==> src/rtl/mem_arbiter.sv <==
// -----------------------------------------------------------------------------
// mem_arbiter
//
// Shares one memory port between instruction fetch and the load/store path.
// One transaction at a time is sequenced through a req/ack handshake with the
// memory. Data accesses win arbitration, but a saturating streak counter forces
// a fetch grant after MAX_D_STREAK consecutive data grants made while fetch was
// waiting, so fetch is never starved.
//
// Ports
//   clk, rst          clock; synchronous active-high reset
//   i_req, i_addr     fetch request (read only)
//   i_ack, i_rdata    one-cycle completion pulse, registered fetched word
//   d_req, d_we,      data request: we=1 store, we=0 load
//   d_addr, d_wdata
//   d_ack, d_rdata    one-cycle completion pulse, registered loaded word
//   mem_req, mem_we,  memory request; address/data/we latched at grant time
//   mem_addr, mem_wdata
//   mem_ack, mem_rdata memory completion (one cycle), read data valid with ack
//   busy              high whenever the arbiter is not idle
//
// Timing: request seen in IDLE at cycle k -> mem_req at k+1; mem_ack at k+1
// -> x_ack at k+2 -> IDLE at k+3. Every output is a flop, so nothing on the
// memory side depends combinationally on mem_ack.
// -----------------------------------------------------------------------------
module mem_arbiter #(
  parameter int AW           = 32,
  parameter int DW           = 32,
  parameter int MAX_D_STREAK = 4
) (
  input  logic          clk,
  input  logic          rst,

  input  logic          i_req,
  input  logic [AW-1:0] i_addr,
  output logic          i_ack,
  output logic [DW-1:0] i_rdata,

  input  logic          d_req,
  input  logic          d_we,
  input  logic [AW-1:0] d_addr,
  input  logic [DW-1:0] d_wdata,
  output logic          d_ack,
  output logic [DW-1:0] d_rdata,

  output logic          mem_req,
  output logic          mem_we,
  output logic [AW-1:0] mem_addr,
  output logic [DW-1:0] mem_wdata,
  input  logic          mem_ack,
  input  logic [DW-1:0] mem_rdata,

  output logic          busy
);

  // Streak counter spans 0..MAX_D_STREAK inclusive.
  localparam int            SW         = (MAX_D_STREAK < 1) ? 1 : $clog2(MAX_D_STREAK + 1);
  localparam logic [SW-1:0] STREAK_MAX = SW'(MAX_D_STREAK);

  typedef enum logic [2:0] {
    S_IDLE,
    S_BUSY_I,
    S_BUSY_D,
    S_DONE_I,
    S_DONE_D
  } state_t;

  state_t        state;
  state_t        state_nxt;
  logic [SW-1:0] streak;
  logic [SW-1:0] streak_nxt;
  logic          grant_i;
  logic          grant_d;

  // ---------------------------------------------------------------------------
  // Next-state, arbitration and streak update
  // ---------------------------------------------------------------------------
  always_comb begin
    // NOTE: every signal assigned in this block gets a default first, so no
    // path through the case statement can leave one unassigned and infer a latch.
    state_nxt  = state;
    streak_nxt = streak;
    grant_i    = 1'b0;
    grant_d    = 1'b0;

    case (state)
      S_IDLE: begin
        // Data wins unless fetch is waiting and the data streak is exhausted.
        if (d_req && !(i_req && (streak == STREAK_MAX))) begin
          grant_d   = 1'b1;
          state_nxt = S_BUSY_D;
          // Only data grants that kept fetch waiting count toward the streak.
          if (!i_req) begin
            streak_nxt = '0;
          end else if (streak != STREAK_MAX) begin
            streak_nxt = streak + SW'(1);
          end
        end else if (i_req) begin
          grant_i    = 1'b1;
          state_nxt  = S_BUSY_I;
          streak_nxt = '0;
        end
      end

      S_BUSY_I: if (mem_ack) state_nxt = S_DONE_I;
      S_BUSY_D: if (mem_ack) state_nxt = S_DONE_D;

      S_DONE_I,
      S_DONE_D: state_nxt = S_IDLE;

      default:  state_nxt = S_IDLE;
    endcase
  end

  // ---------------------------------------------------------------------------
  // State register
  // ---------------------------------------------------------------------------
  always_ff @(posedge clk) begin
    // NOTE: sequential state uses non-blocking assignments so every flop samples
    // the pre-edge values regardless of statement order.
    if (rst) begin
      state  <= S_IDLE;
      streak <= '0;
    end else begin
      state  <= state_nxt;
      streak <= streak_nxt;
    end
  end

  // ---------------------------------------------------------------------------
  // Registered outputs
  //
  // Status outputs are decoded from the next state so they line up with the
  // state register while still leaving the block straight from flops.
  // Address, write data and we are latched only on the grant edge; the
  // requester may change its inputs during BUSY without affecting the memory.
  // ---------------------------------------------------------------------------
  always_ff @(posedge clk) begin
    if (rst) begin
      mem_req   <= 1'b0;
      mem_we    <= 1'b0;
      mem_addr  <= '0;
      mem_wdata <= '0;
      i_ack     <= 1'b0;
      d_ack     <= 1'b0;
      i_rdata   <= '0;
      d_rdata   <= '0;
      busy      <= 1'b0;
    end else begin
      mem_req <= (state_nxt == S_BUSY_I) || (state_nxt == S_BUSY_D);
      busy    <= (state_nxt != S_IDLE);
      i_ack   <= (state_nxt == S_DONE_I);
      d_ack   <= (state_nxt == S_DONE_D);

      if (grant_d) begin
        mem_addr  <= d_addr;
        mem_wdata <= d_wdata;
        mem_we    <= d_we;
      end else if (grant_i) begin
        // Fetch is always a read; the stale write data is harmless.
        mem_addr  <= i_addr;
        mem_we    <= 1'b0;
      end

      // Read data is captured on the ack edge and held until the next read
      // for the same requester; stores leave d_rdata untouched.
      if ((state == S_BUSY_I) && mem_ack) begin
        i_rdata <= mem_rdata;
      end
      if ((state == S_BUSY_D) && mem_ack && !mem_we) begin
        d_rdata <= mem_rdata;
      end
    end
  end

endmodule

==> config.mk <==
export PLATFORM = asap7
export DESIGN_NAME = mem_arbiter
export DESIGN_NICKNAME = d
export VERILOG_FILES = /design/src/rtl/mem_arbiter.sv
export SDC_FILE = /design/constraint.sdc
export NUM_CORES = 1
export LEC_CHECK = 0
export BUFFER_PORTS_ARGS = -buffer_cell BUFx3_ASAP7_75t_R
export CAP_MARGIN = 20
export CELL_PAD_IN_SITES_DETAIL_PLACEMENT = 0
export CELL_PAD_IN_SITES_GLOBAL_PLACEMENT = 1
export CORE_MARGIN = 1
export CORE_UTILIZATION = 38
export CORNER = TC
export DETAILED_ROUTE_END_ITERATION = 16
export MAX_ROUTING_LAYER = M5
export PLACE_DENSITY_LB_ADDON = 0.2
export SLEW_MARGIN = 30
export SYNTH_ARGS = -nofsm -noshare
export SYNTH_HDL_FRONTEND = slang
export SYNTH_SLANG_ARGS = --single-unit
==> constraint.sdc <==
# times in ps, capacitances in fF
create_clock -name clk -period 290 [get_ports clk]
set_input_delay 58 -clock clk [delete_from_list [all_inputs] [get_ports clk]]
set_output_delay 58 -clock clk [all_outputs]
set_load 5 [all_outputs]
After elaboration in Yosys (flattened, before gate mapping) --
Index checks and enable logic that the tools add are counted.
Storage, ports and cells: register bits after elaboration 139, input port bits 134, logic and storage cells 52
Cells by class: add/subtract/negate cells 1, eq/ne operators 9, muxes and demuxes 18, reduce and logical (&&, ||, !) cells 13
Operator list (count):
- 32-bit 2-to-1 mux | 2
- 3-bit 2-to-1 mux | 8
- 3-bit by 2-bit == test with 1-bit output (second input constant) | 3
- 3-bit one-hot mux with 3 select lines | 1
- 1-bit 2-to-1 mux | 7
- 3-bit by 1-bit == test with 1-bit output (second input constant) | 2
- 3-bit == test (second input constant) | 2
- 1-bit logical AND | 5
- 2-bit nonzero test | 2
- 3-bit by 1-bit adder with 3-bit output (second input constant) | 1
- 3-bit zero test | 1
- 3-bit by 2-bit != test with 1-bit output (second input constant) | 1
- 3-bit != test (second input constant) | 1
- 3-bit AND reduction | 1
- 3-bit nonzero test | 1
- 1-bit zero test | 2
- 1-bit logical OR | 1

Longest topological paths before layout --
Gate-level depths: netlist of run 1.
depth in word-level cells 8, mapped depth 7, depth with buffers taken out 4

Worst setup path before layout of run 1 --
OpenSTA, ideal clock, no wires.
kind register -> register, start register state[2], end register d_rdata[29], arrival 227.4 ps, setup slack 42.5 ps, stages on the path, launching flop included 8, period minus slack after synthesis 247.5 ps, path through DFFHQNx1 > BUFx6f > INVx2 > OR5x1 > BUFx3 > BUFx6f > NAND2x1 > OA211x2
On the way: longest elaborated chain between the ends 3
RTL lines:
- from (decl) | RTL line 68 | state_t state;
- from (signal assigned) | RTL line 125 | state <= state_nxt;
- 3-bit by 2-bit == test with 1-bit output | RTL line 170 | if ((state == S_BUSY_D) && mem_ack && !mem_we) begin
- 1-bit logical AND (2 in series) | RTL line 170
- to (signal assigned) | RTL line 171 | d_rdata <= mem_rdata;
- to (decl) | RTL line 44 | output logic [DW-1:0] d_rdata,
Every way passes these cells. A chain may end at the register's enable or synchronous reset.

Final worst setup path of run 1 --
start register state[1], end register i_rdata[7]
On the way: longest elaborated chain between the ends 2
RTL lines:
- 3-bit by 1-bit == test with 1-bit output | RTL line 167 | if ((state == S_BUSY_I) && mem_ack) begin
- 1-bit logical AND | RTL line 167
- to (signal assigned) | RTL line 168 | i_rdata <= mem_rdata;
- to (decl) | RTL line 37 | output logic [DW-1:0] i_rdata,
Every way passes these cells.

==> results of run 1 <==
-- routing by layer --
metal	wire length, um	global-route usage (%)	vias to the layer above
M6	0	-	0
M2	874	19.29	3419
M3	862	14.29	427
M4	221	4.562	160
M7	0	-	-
M1	-	-	2797
M5	153	4.383	0
-- metrics by stage --
stage               utilization (%)  cell area, um2  power, mW
CTS                           51.21           117.5      1.747
finish                        51.62           118.4      1.737
detailed placement            48.61           111.5      1.154
global route                  51.62           118.4      1.785
global placement              48.61           111.5      1.155
floorplan                         -           87.96      1.017
-- how the worst min path moves through the flow --
stage	endpoint	depth (start not counted)
after CTS	mem_wdata[22]	2
after floorplan	i_ack	1
final	i_rdata[27]	2
after global placement	i_ack	2
after global routing	mem_wdata[14]	2
after detailed placement	i_ack	2
-- Yosys cell counts --
cell type,count
NOR2x1,2
NAND2x1,67
AO22x1,1
OAI22x1,1
BUFx3,8
OR2x2,34
DFFHQNx1,138
OR4x1,1
BUFx4f,3
AND5x1,1
INVx2,1
AND2x2,5
XNOR2x2,1
BUFx6f,10
OR5x1,1
OR3x1,65
XOR2x2,1
AO21x1,1
INVx1,140
NAND3x1,1
AND3x1,4
OA31x2,1
AND4x1,3
BUFx2,36
OA211x2,129
AND2x4,1
OA21x2,36
AOI21x1,1
AO31x2,1
-- cells by family (layout without fill, tap and decap cells) --
kind of cell    Yosys count  after routing
xor+xnor                  2              2
compound gates          171            171
flops                   138            138
buf+inv                 198            468
simple gates            185            185
-- sequential cells by signal, indices dropped and copies added (netlist names) --
name / count
busy: 1
d_rdata: 32
i_ack: 1
i_rdata: 32
mem_addr: 32
mem_req: 1
mem_wdata: 32
mem_we: 1
state: 3
streak: 3
-- layout make-up --
type	instances	area (um2)	area share, %
Tap cell	112	3.266	2.758
Sequential cell	138	40.24	33.98
Inverter	141	6.197	5.232
Multi-Input combinational cell	358	36.41	30.74
Timing Repair Buffer	295	26.52	22.39
Clock buffer	23	4.709	3.976
Clock inverter	9	1.094	0.9233
-- report_power, final --
group	leakage, nW	total, mW	switching [mW]	internal (mW)
clock	8.13	0.599	0.245	0.354
sequential	30.9	0.669	0.0232	0.645
combinational	78.8	0.469	0.236	0.233
==> metrics.cfg, run 1 <==
[place]
port_buffers=266
dp_cells=1029
place_congestion=0.5854
dp_slack_ps=21.44
dpl.hpwl_um=1501

[floorplanning]
core_um2=229.4
floorplan.initialDensity_pct=38.34
dieHeight_um=17.21
fp.dieW_um=17.21
die-area_um2=296.3
rows=56
io_pins=267

[setup_path]
crit_buf_inv=2
r2r_start=state[1]
startpoint_type=flop
crit_path_max_incr_delay_ps=79
reg2regPathDepth=5
crit_type=flop to flop
slowest_stage=DFFHQNx1
cp.depth=5
r2r_slack_ps=10
crit_path_start=state[1]
path_delay_family=flip-flops
worst_setup_path_end_kind=flop
cp.arrival_ps=348
critPathMaxFanout=56
reg2reg_to=i_rdata[7]
critPathCapture=i_rdata[7]
crit_chain=INVx1 > OR4x1 > BUFx10 > NAND2x1 > OA211x2
required_ps=358

[sta]
fin_crit_ps=280.1
skew_ps=4.942
whs_ps=5.447
slew_violations=0
fmax_ghz=3.571
max-slew-margin-rel_pct=69.43
hold_viol=0
setup_viol=0
setup_tns_ps=0
rsz0062_at_grt=false
worstMarginPinSlew_ps=97.84
fin_ws_ps=9.935
period_share_pct=96.57

[layout]
final_common_cell=BUFx3
instances_no_fill=1076
num_antenna_cells=0
fill_cells=1247
drive_gt1_share_pct=55.81
layout_common_cells=271 x BUFx3, 139 x INVx1, 138 x DFFHQNx1
syn_to_final_growth_pct=34.64
fin_nets=1085

[synth]
yosys.area.top_type_share_pct=45.75
syn_area_per_cell_um2=0.1267
synth_comb_area_leader=compound AO/OA/AOI/OAI gates
synth_simple_gate_area_share_pct=18.68
synth_compound_area_share_pct=22.34
synth_xor_area_share_pct=0.3647
ys_ff_latch=138
ys.warnings.count=1
synthCells=694
yosysTopAreaCell=DFFHQNx1
ys_types=29
syn-cell-area_um2=87.96
synth.area.top_cells=DFFHQNx1 46%, OA211x2 17%, INVx1 7.0%
ys_seq_area_share_pct=45.75
synth-adder-area-share_pct=0
syn_nets=828

[run_status]
status=finished clean

[drt]
drt_iter0_markers=145
ant_nets=0
wirelength_um=2112
viasPerCell=6.322
drc=0
vias=6803
wl_per_cell_um=1.963
first_pass_iters=3

[global_route]
grt_overflow=0
grt_max_degree=80
grt_pass1_vias=6410
grt_pass1_wl_um=3260
grt_use_total_pct=11.10

[pwr]
cellPowerDensity_mw_per_mm2=14670
ir_drop_uv=4015
p_leak_nw=117.8

[min_path]
hp-class=input pin to flop
hold_start=mem_rdata[27]

[run]
maxCapViolations=0

[clocking]
cts_setup_buffers=0
root_buffer=BUFx4
clock_path_buffers=2
cts_tree=built
cts-htree-levels=4
cts_resized=0
cts_buffers=17
path_clk_slew_ps=16
hold_buffers=2
clk_latency_ps=83
clock_sinks=138

Note: power is estimated with default switching activity, not from simulation.
==> run 2, diff against run 1 <==
--- a/config.mk
+++ b/config.mk
@@ -10,4 +10,5 @@
 export CELL_PAD_IN_SITES_DETAIL_PLACEMENT = 0
 export CELL_PAD_IN_SITES_GLOBAL_PLACEMENT = 1
+export CORE_ASPECT_RATIO = 0.7
 export CORE_MARGIN = 1
 export CORE_UTILIZATION = 38
==> constraint.sdc (replaced) <==
# times in ps, capacitances in fF
create_clock -name clk -period 290 [get_ports clk]
set_input_delay 87 -clock clk [delete_from_list [all_inputs] [get_ports clk]]
set_output_delay 87 -clock clk [all_outputs]
set_load 5 [all_outputs]
==> run 2 against run 1 <==
- flip-flop and latch count stayed put
- worst hold slack better by 16 ps
- total power is 2.4% lower
- setup slack better by 2.0 ps
- die area is 0.33% higher
- clock skew is 0.78 ps higher
- maximum frequency is 0.71% higher
- non-clock buffer count is 7 lower
- clock power is 6.8% lower
- combinational power hardly changed
- critical path type unchanged
- largest cell class unchanged
==> metrics.cfg, run 2 (synthesized netlist as in run 1, its figures left out) <==
[run_status]
status=finished clean

[global_route]
grt_pass1_vias=6498
grt_max_degree=52
grt.m3_usage_pct=14.00
grt_use_total_pct=11.52
grt.m2_usage_pct=20.82
grt_overflow=0
grt-busiest-layer=M2
m4_usage_pct=4.726
grt_pass1_wl_um=3336

[setup_path]
cp.arrival_ps=347
reg2reg_to=d_rdata[18]
required_ps=359
path_delay_family=simple AND/OR/NAND/NOR gates
crit_chain=INVx1 > OR5x1 > BUFx6f > NAND2x1 > OA211x2
r2r_start=state[0]
worst_setup_path_end_kind=flop
critPathMaxFanout=29
crit_buf_inv=2
slowest_stage=DFFHQNx1
crit_path_max_incr_delay_ps=79
reg2regPathDepth=5
r2r_slack_ps=12
crit_type=flop to flop
startpoint_type=flop

[sta]
skew_ps=5.724
hold_viol=0
fmax_ghz=3.596
period_share_pct=95.90
setup_tns_ps=0
rsz0062_at_grt=false
max-slew-margin-rel_pct=75.23
worstMarginPinSlew_ps=79.27
slew_violations=0
fin_crit_ps=278.1
setup_viol=0

[clocking]
cts_tree=built
path_clk_slew_ps=14
clk_latency_ps=83
clock_path_buffers=2
clock_sinks=138
root_buffer=BUFx4
cts-htree-levels=4
cts_buffers=17

[layout]
instances_no_fill=1048
final_common_cell=BUFx3
drive_gt1_share_pct=55.54
layout_common_cells=277 x BUFx3, 139 x INVx1, 137 x DFFHQNx1
fill_cells=1213
seqCellArea_um2=40.26
fin_nets=1078
multi_input_area_um2=36.41
num_antenna_cells=0
syn_to_final_growth_pct=32.90

[drt]
route.m3.wl_um=820
drc=0
first_pass_iters=4
wl_m2_um=929
wl_per_cell_um=2.083
viasPerCell=6.620
ant_nets=0
wirelength_um=2183
wl_m4_um=255
vias=6938
drt_iter0_markers=125

[min_path]
holdPathStages=2
hold_start=rst
worstHoldEndpoint=i_ack
hp-class=input pin to flop

[place]
dp_cells=1016
dpl.hpwl_um=1558
place_congestion=0.5916
port_buffers=266

[run]
maxCapViolations=0

[pwr]
ir_drop_uv=5114
p_leak_nw=116.3
cellPowerDensity_mw_per_mm2=14510

[floorplanning]
die-area_um2=297.3
dieHeight_um=14.73
core_um2=225.3
fp.dieW_um=20.18
io_pins=267
rows=46
floorplan.initialDensity_pct=39.03

[run 2: cell count changes in the layout (fill, tap and decap cells not counted), sizes merged]
cell	before	now
CKINVDC	1	2
BUF	318	308
INV	149	150
[run 2: worst reg2reg max path, stage by stage, from the launching register on]
cell and delay, ps:
DFFHQNx1 79, INVx1 29, OR5x1 61, BUFx6f 32
NAND2x1 37, OA211x2 28
[run 2: worst max-delay path by stage]
stage	start	to	slack, ps	cells after the start
floorplan	mem_ack	d_rdata[29]	31	6
global placement	mem_ack	d_rdata[8]	7	6
detailed placement	mem_ack	d_rdata[11]	5	6
CTS	state[2]	d_ack	12	2
global route	state[2]	d_ack	3	2
finish	state[0]	d_rdata[18]	12	5
[run 2: layer usage]
layer,vias up,part of all wire [%]
M1,2782,-
M2,3530,43
M3,460,38
M4,166,12
M5,0,8.2
M6,0,0
M7,-,0
[run 2: cell type report]
type | count | area share (%)
clock buffers | 20 | 3.492
multi-input cells | 358 | 31.14
repair buffers | 288 | 22.10
well taps | 92 | 2.295
clock inverters | 11 | 1.222
inverters | 141 | 5.313
flip-flops and latches | 138 | 34.44
[run 2: timing repair]
item | CTS | global route
endpoints found under the hold margin | 0 | 0
setup endpoints to repair | 1 | 0
gates resized for setup | 1 | 0
setup buffers | 1 | 0
hold buffers | 0 | 0
[run 2: per-stage QoR]
step	power, mW	area (um2)	worst slack [ps]	hold slack, ps	utilization (%)
CTS	1.710	116.9	12.30	18.49	51.88
finish	1.696	116.9	11.90	21.28	51.88
floorplan	1.017	87.96	31.03	72.80	-
detailed placement	1.158	111.3	4.927	79.10	49.39
global route	1.747	116.9	3.337	15.88	51.88
global placement	1.158	111.3	6.814	80.15	49.39
[run 2: where the power goes]
part	switching [mW]	total [mW]	internal, mW
registers	0.0225	0.668	0.645
logic	0.238	0.470	0.232
clock network	0.246	0.558	0.313
total	0.506	1.70	1.19
==> run 3, diff against run 2 <==
Settings changed: RECOVER_POWER set to 100.
==> run 3 against run 2 <==
- utilization shrank 0.94 points
- wire length grew 0.23%
- combinational power shrank 4.7%
- critical path depth is the same
- sequential power is essentially flat
- critical path type unchanged
- largest cell class unchanged
==> metrics.cfg, run 3 (synthesized netlist as in run 1, its figures left out) <==
[sta]
hold_viol=0
max-slew-margin-rel_pct=64.16
fin_crit_ps=279.2
slew_violations=0
setup_viol=0
fmax_ghz=3.581
period_share_pct=96.29
skew_ps=5.522
fin_ws_ps=10.76
worstMarginPinSlew_ps=114.7
setup_tns_ps=0
rsz0062_at_grt=false

[run]
maxCapViolations=0

[clocking]
cts_tree=built
path_clk_slew_ps=15
cts_buffers=17
clock_path_buffers=2
clk_latency_ps=83
clock_sinks=138
hold_buffers=0
root_buffer=BUFx4
cts-htree-levels=4

[place]
dp_slack_ps=4.927
placedInstanceArea_um2=111.3
dp_cells=1016
dpl.hpwl_um=1558
port_buffers=266
place_congestion=0.5916

[global_route]
grt_overflow=0
grt_max_degree=52
grt_pass1_wl_um=3336
m4_usage_pct=4.726
grt.m2_usage_pct=20.82
grt.m3_usage_pct=14.00
grt_use_total_pct=11.52
grt-busiest-layer=M2
grt_pass1_vias=6498

[pwr]
p_leak_nw=108.8
intPower_mw=1.170
clock_power_share_pct=33.4
swShare_pct=30.09
ir_drop_uv=5101
cellPowerDensity_mw_per_mm2=14590
pwr-share-seq_pct=39.9
p_sw_uw=503.9
power.total_mw=1.674
pwr-share-comb_pct=26.8

[floorplanning]
core_um2=225.3
fp.dieW_um=20.18
rows=46
dieHeight_um=14.73
floorplan.initialDensity_pct=39.03
io_pins=267
die-area_um2=297.3

[run_status]
status=finished clean

[drt]
vias=6934
first_pass_iters=3
drt_iter0_markers=124
wl_per_cell_um=2.088
wirelength_um=2188
viasPerCell=6.616
ant_nets=0
drc=0

[setup_path]
r2r_slack_ps=11
required_ps=360
critPathMaxFanout=17
crit_type=flop to flop
cp.arrival_ps=349
worst_setup_path_end_kind=flop
startpoint_type=flop

[layout]
layout_common_cells=141 x BUFx3, 139 x INVx1, 139 x BUFx2
num_antenna_cells=0
final_common_cell=BUFx3
design_area_um2=114.8
fin_nets=1078
instances_no_fill=1048
syn_to_final_growth_pct=30.48
drive_gt1_share_pct=55.54

[min_path]
hp-class=input pin to flop

==> run 3: critical path: stages (launching register included) <==
cell,delay [ps]
DFFHQNx1,79
INVx1,28
OR5x1,61
BUFx2,49
NAND2x1,19
OA211x2,28
==> run 3: area by class of cell <==
class                      instances  area, um2
tap                               92      2.683
fill                            1281      110.6
sequential                       138      40.26
inverter                         141      6.211
timing repair buffer             288      23.71
clock inverter                    11      1.429
clock buffer                      20      4.082
multi-input combinational        358      36.41
==> run 3: final timing paths <==
kind,end,start,cells after the start
worst max-delay path,d_rdata[29],state[0],5
worst min-delay path,i_ack,rst,2
worst max register to register,d_rdata[29],state[0],5
worst min register to register,streak[1],streak[1],2
==> run 3: power by group through the flow <==
stage | combinational (mW) | clock, mW | sequential [mW]
floorplan | 0.334 | 0 | 0.683
global placement | 0.471 | 0 | 0.687
detailed placement | 0.471 | 0 | 0.686
CTS | 0.474 | 0.568 | 0.668
global route | 0.469 | 0.586 | 0.669
finish | 0.448 | 0.559 | 0.668
==> run 3: metal layers <==
layer	vias up	routed length, um
M3	458	826
M2	3530	931
M7	-	0
M5	0	177
M6	0	0
M4	164	253
M1	2782	-
==> run 3: stage by stage <==
stage	utilization [%]	hold slack [ps]
2_1_floorplan	-	72.80
3_3_place_gp	49.39	80.15
3_5_place_dp	49.39	79.10
4_1_cts	51.88	18.49
5_1_grt	50.93	15.88
6_report	50.93	21.51
==> run 3: timing repair <==
item | 4_1_cts | 5_1_grt
endpoints found under the setup margin | 1 | 0
gates resized for setup | 1 | 0
setup buffers | 1 | 0
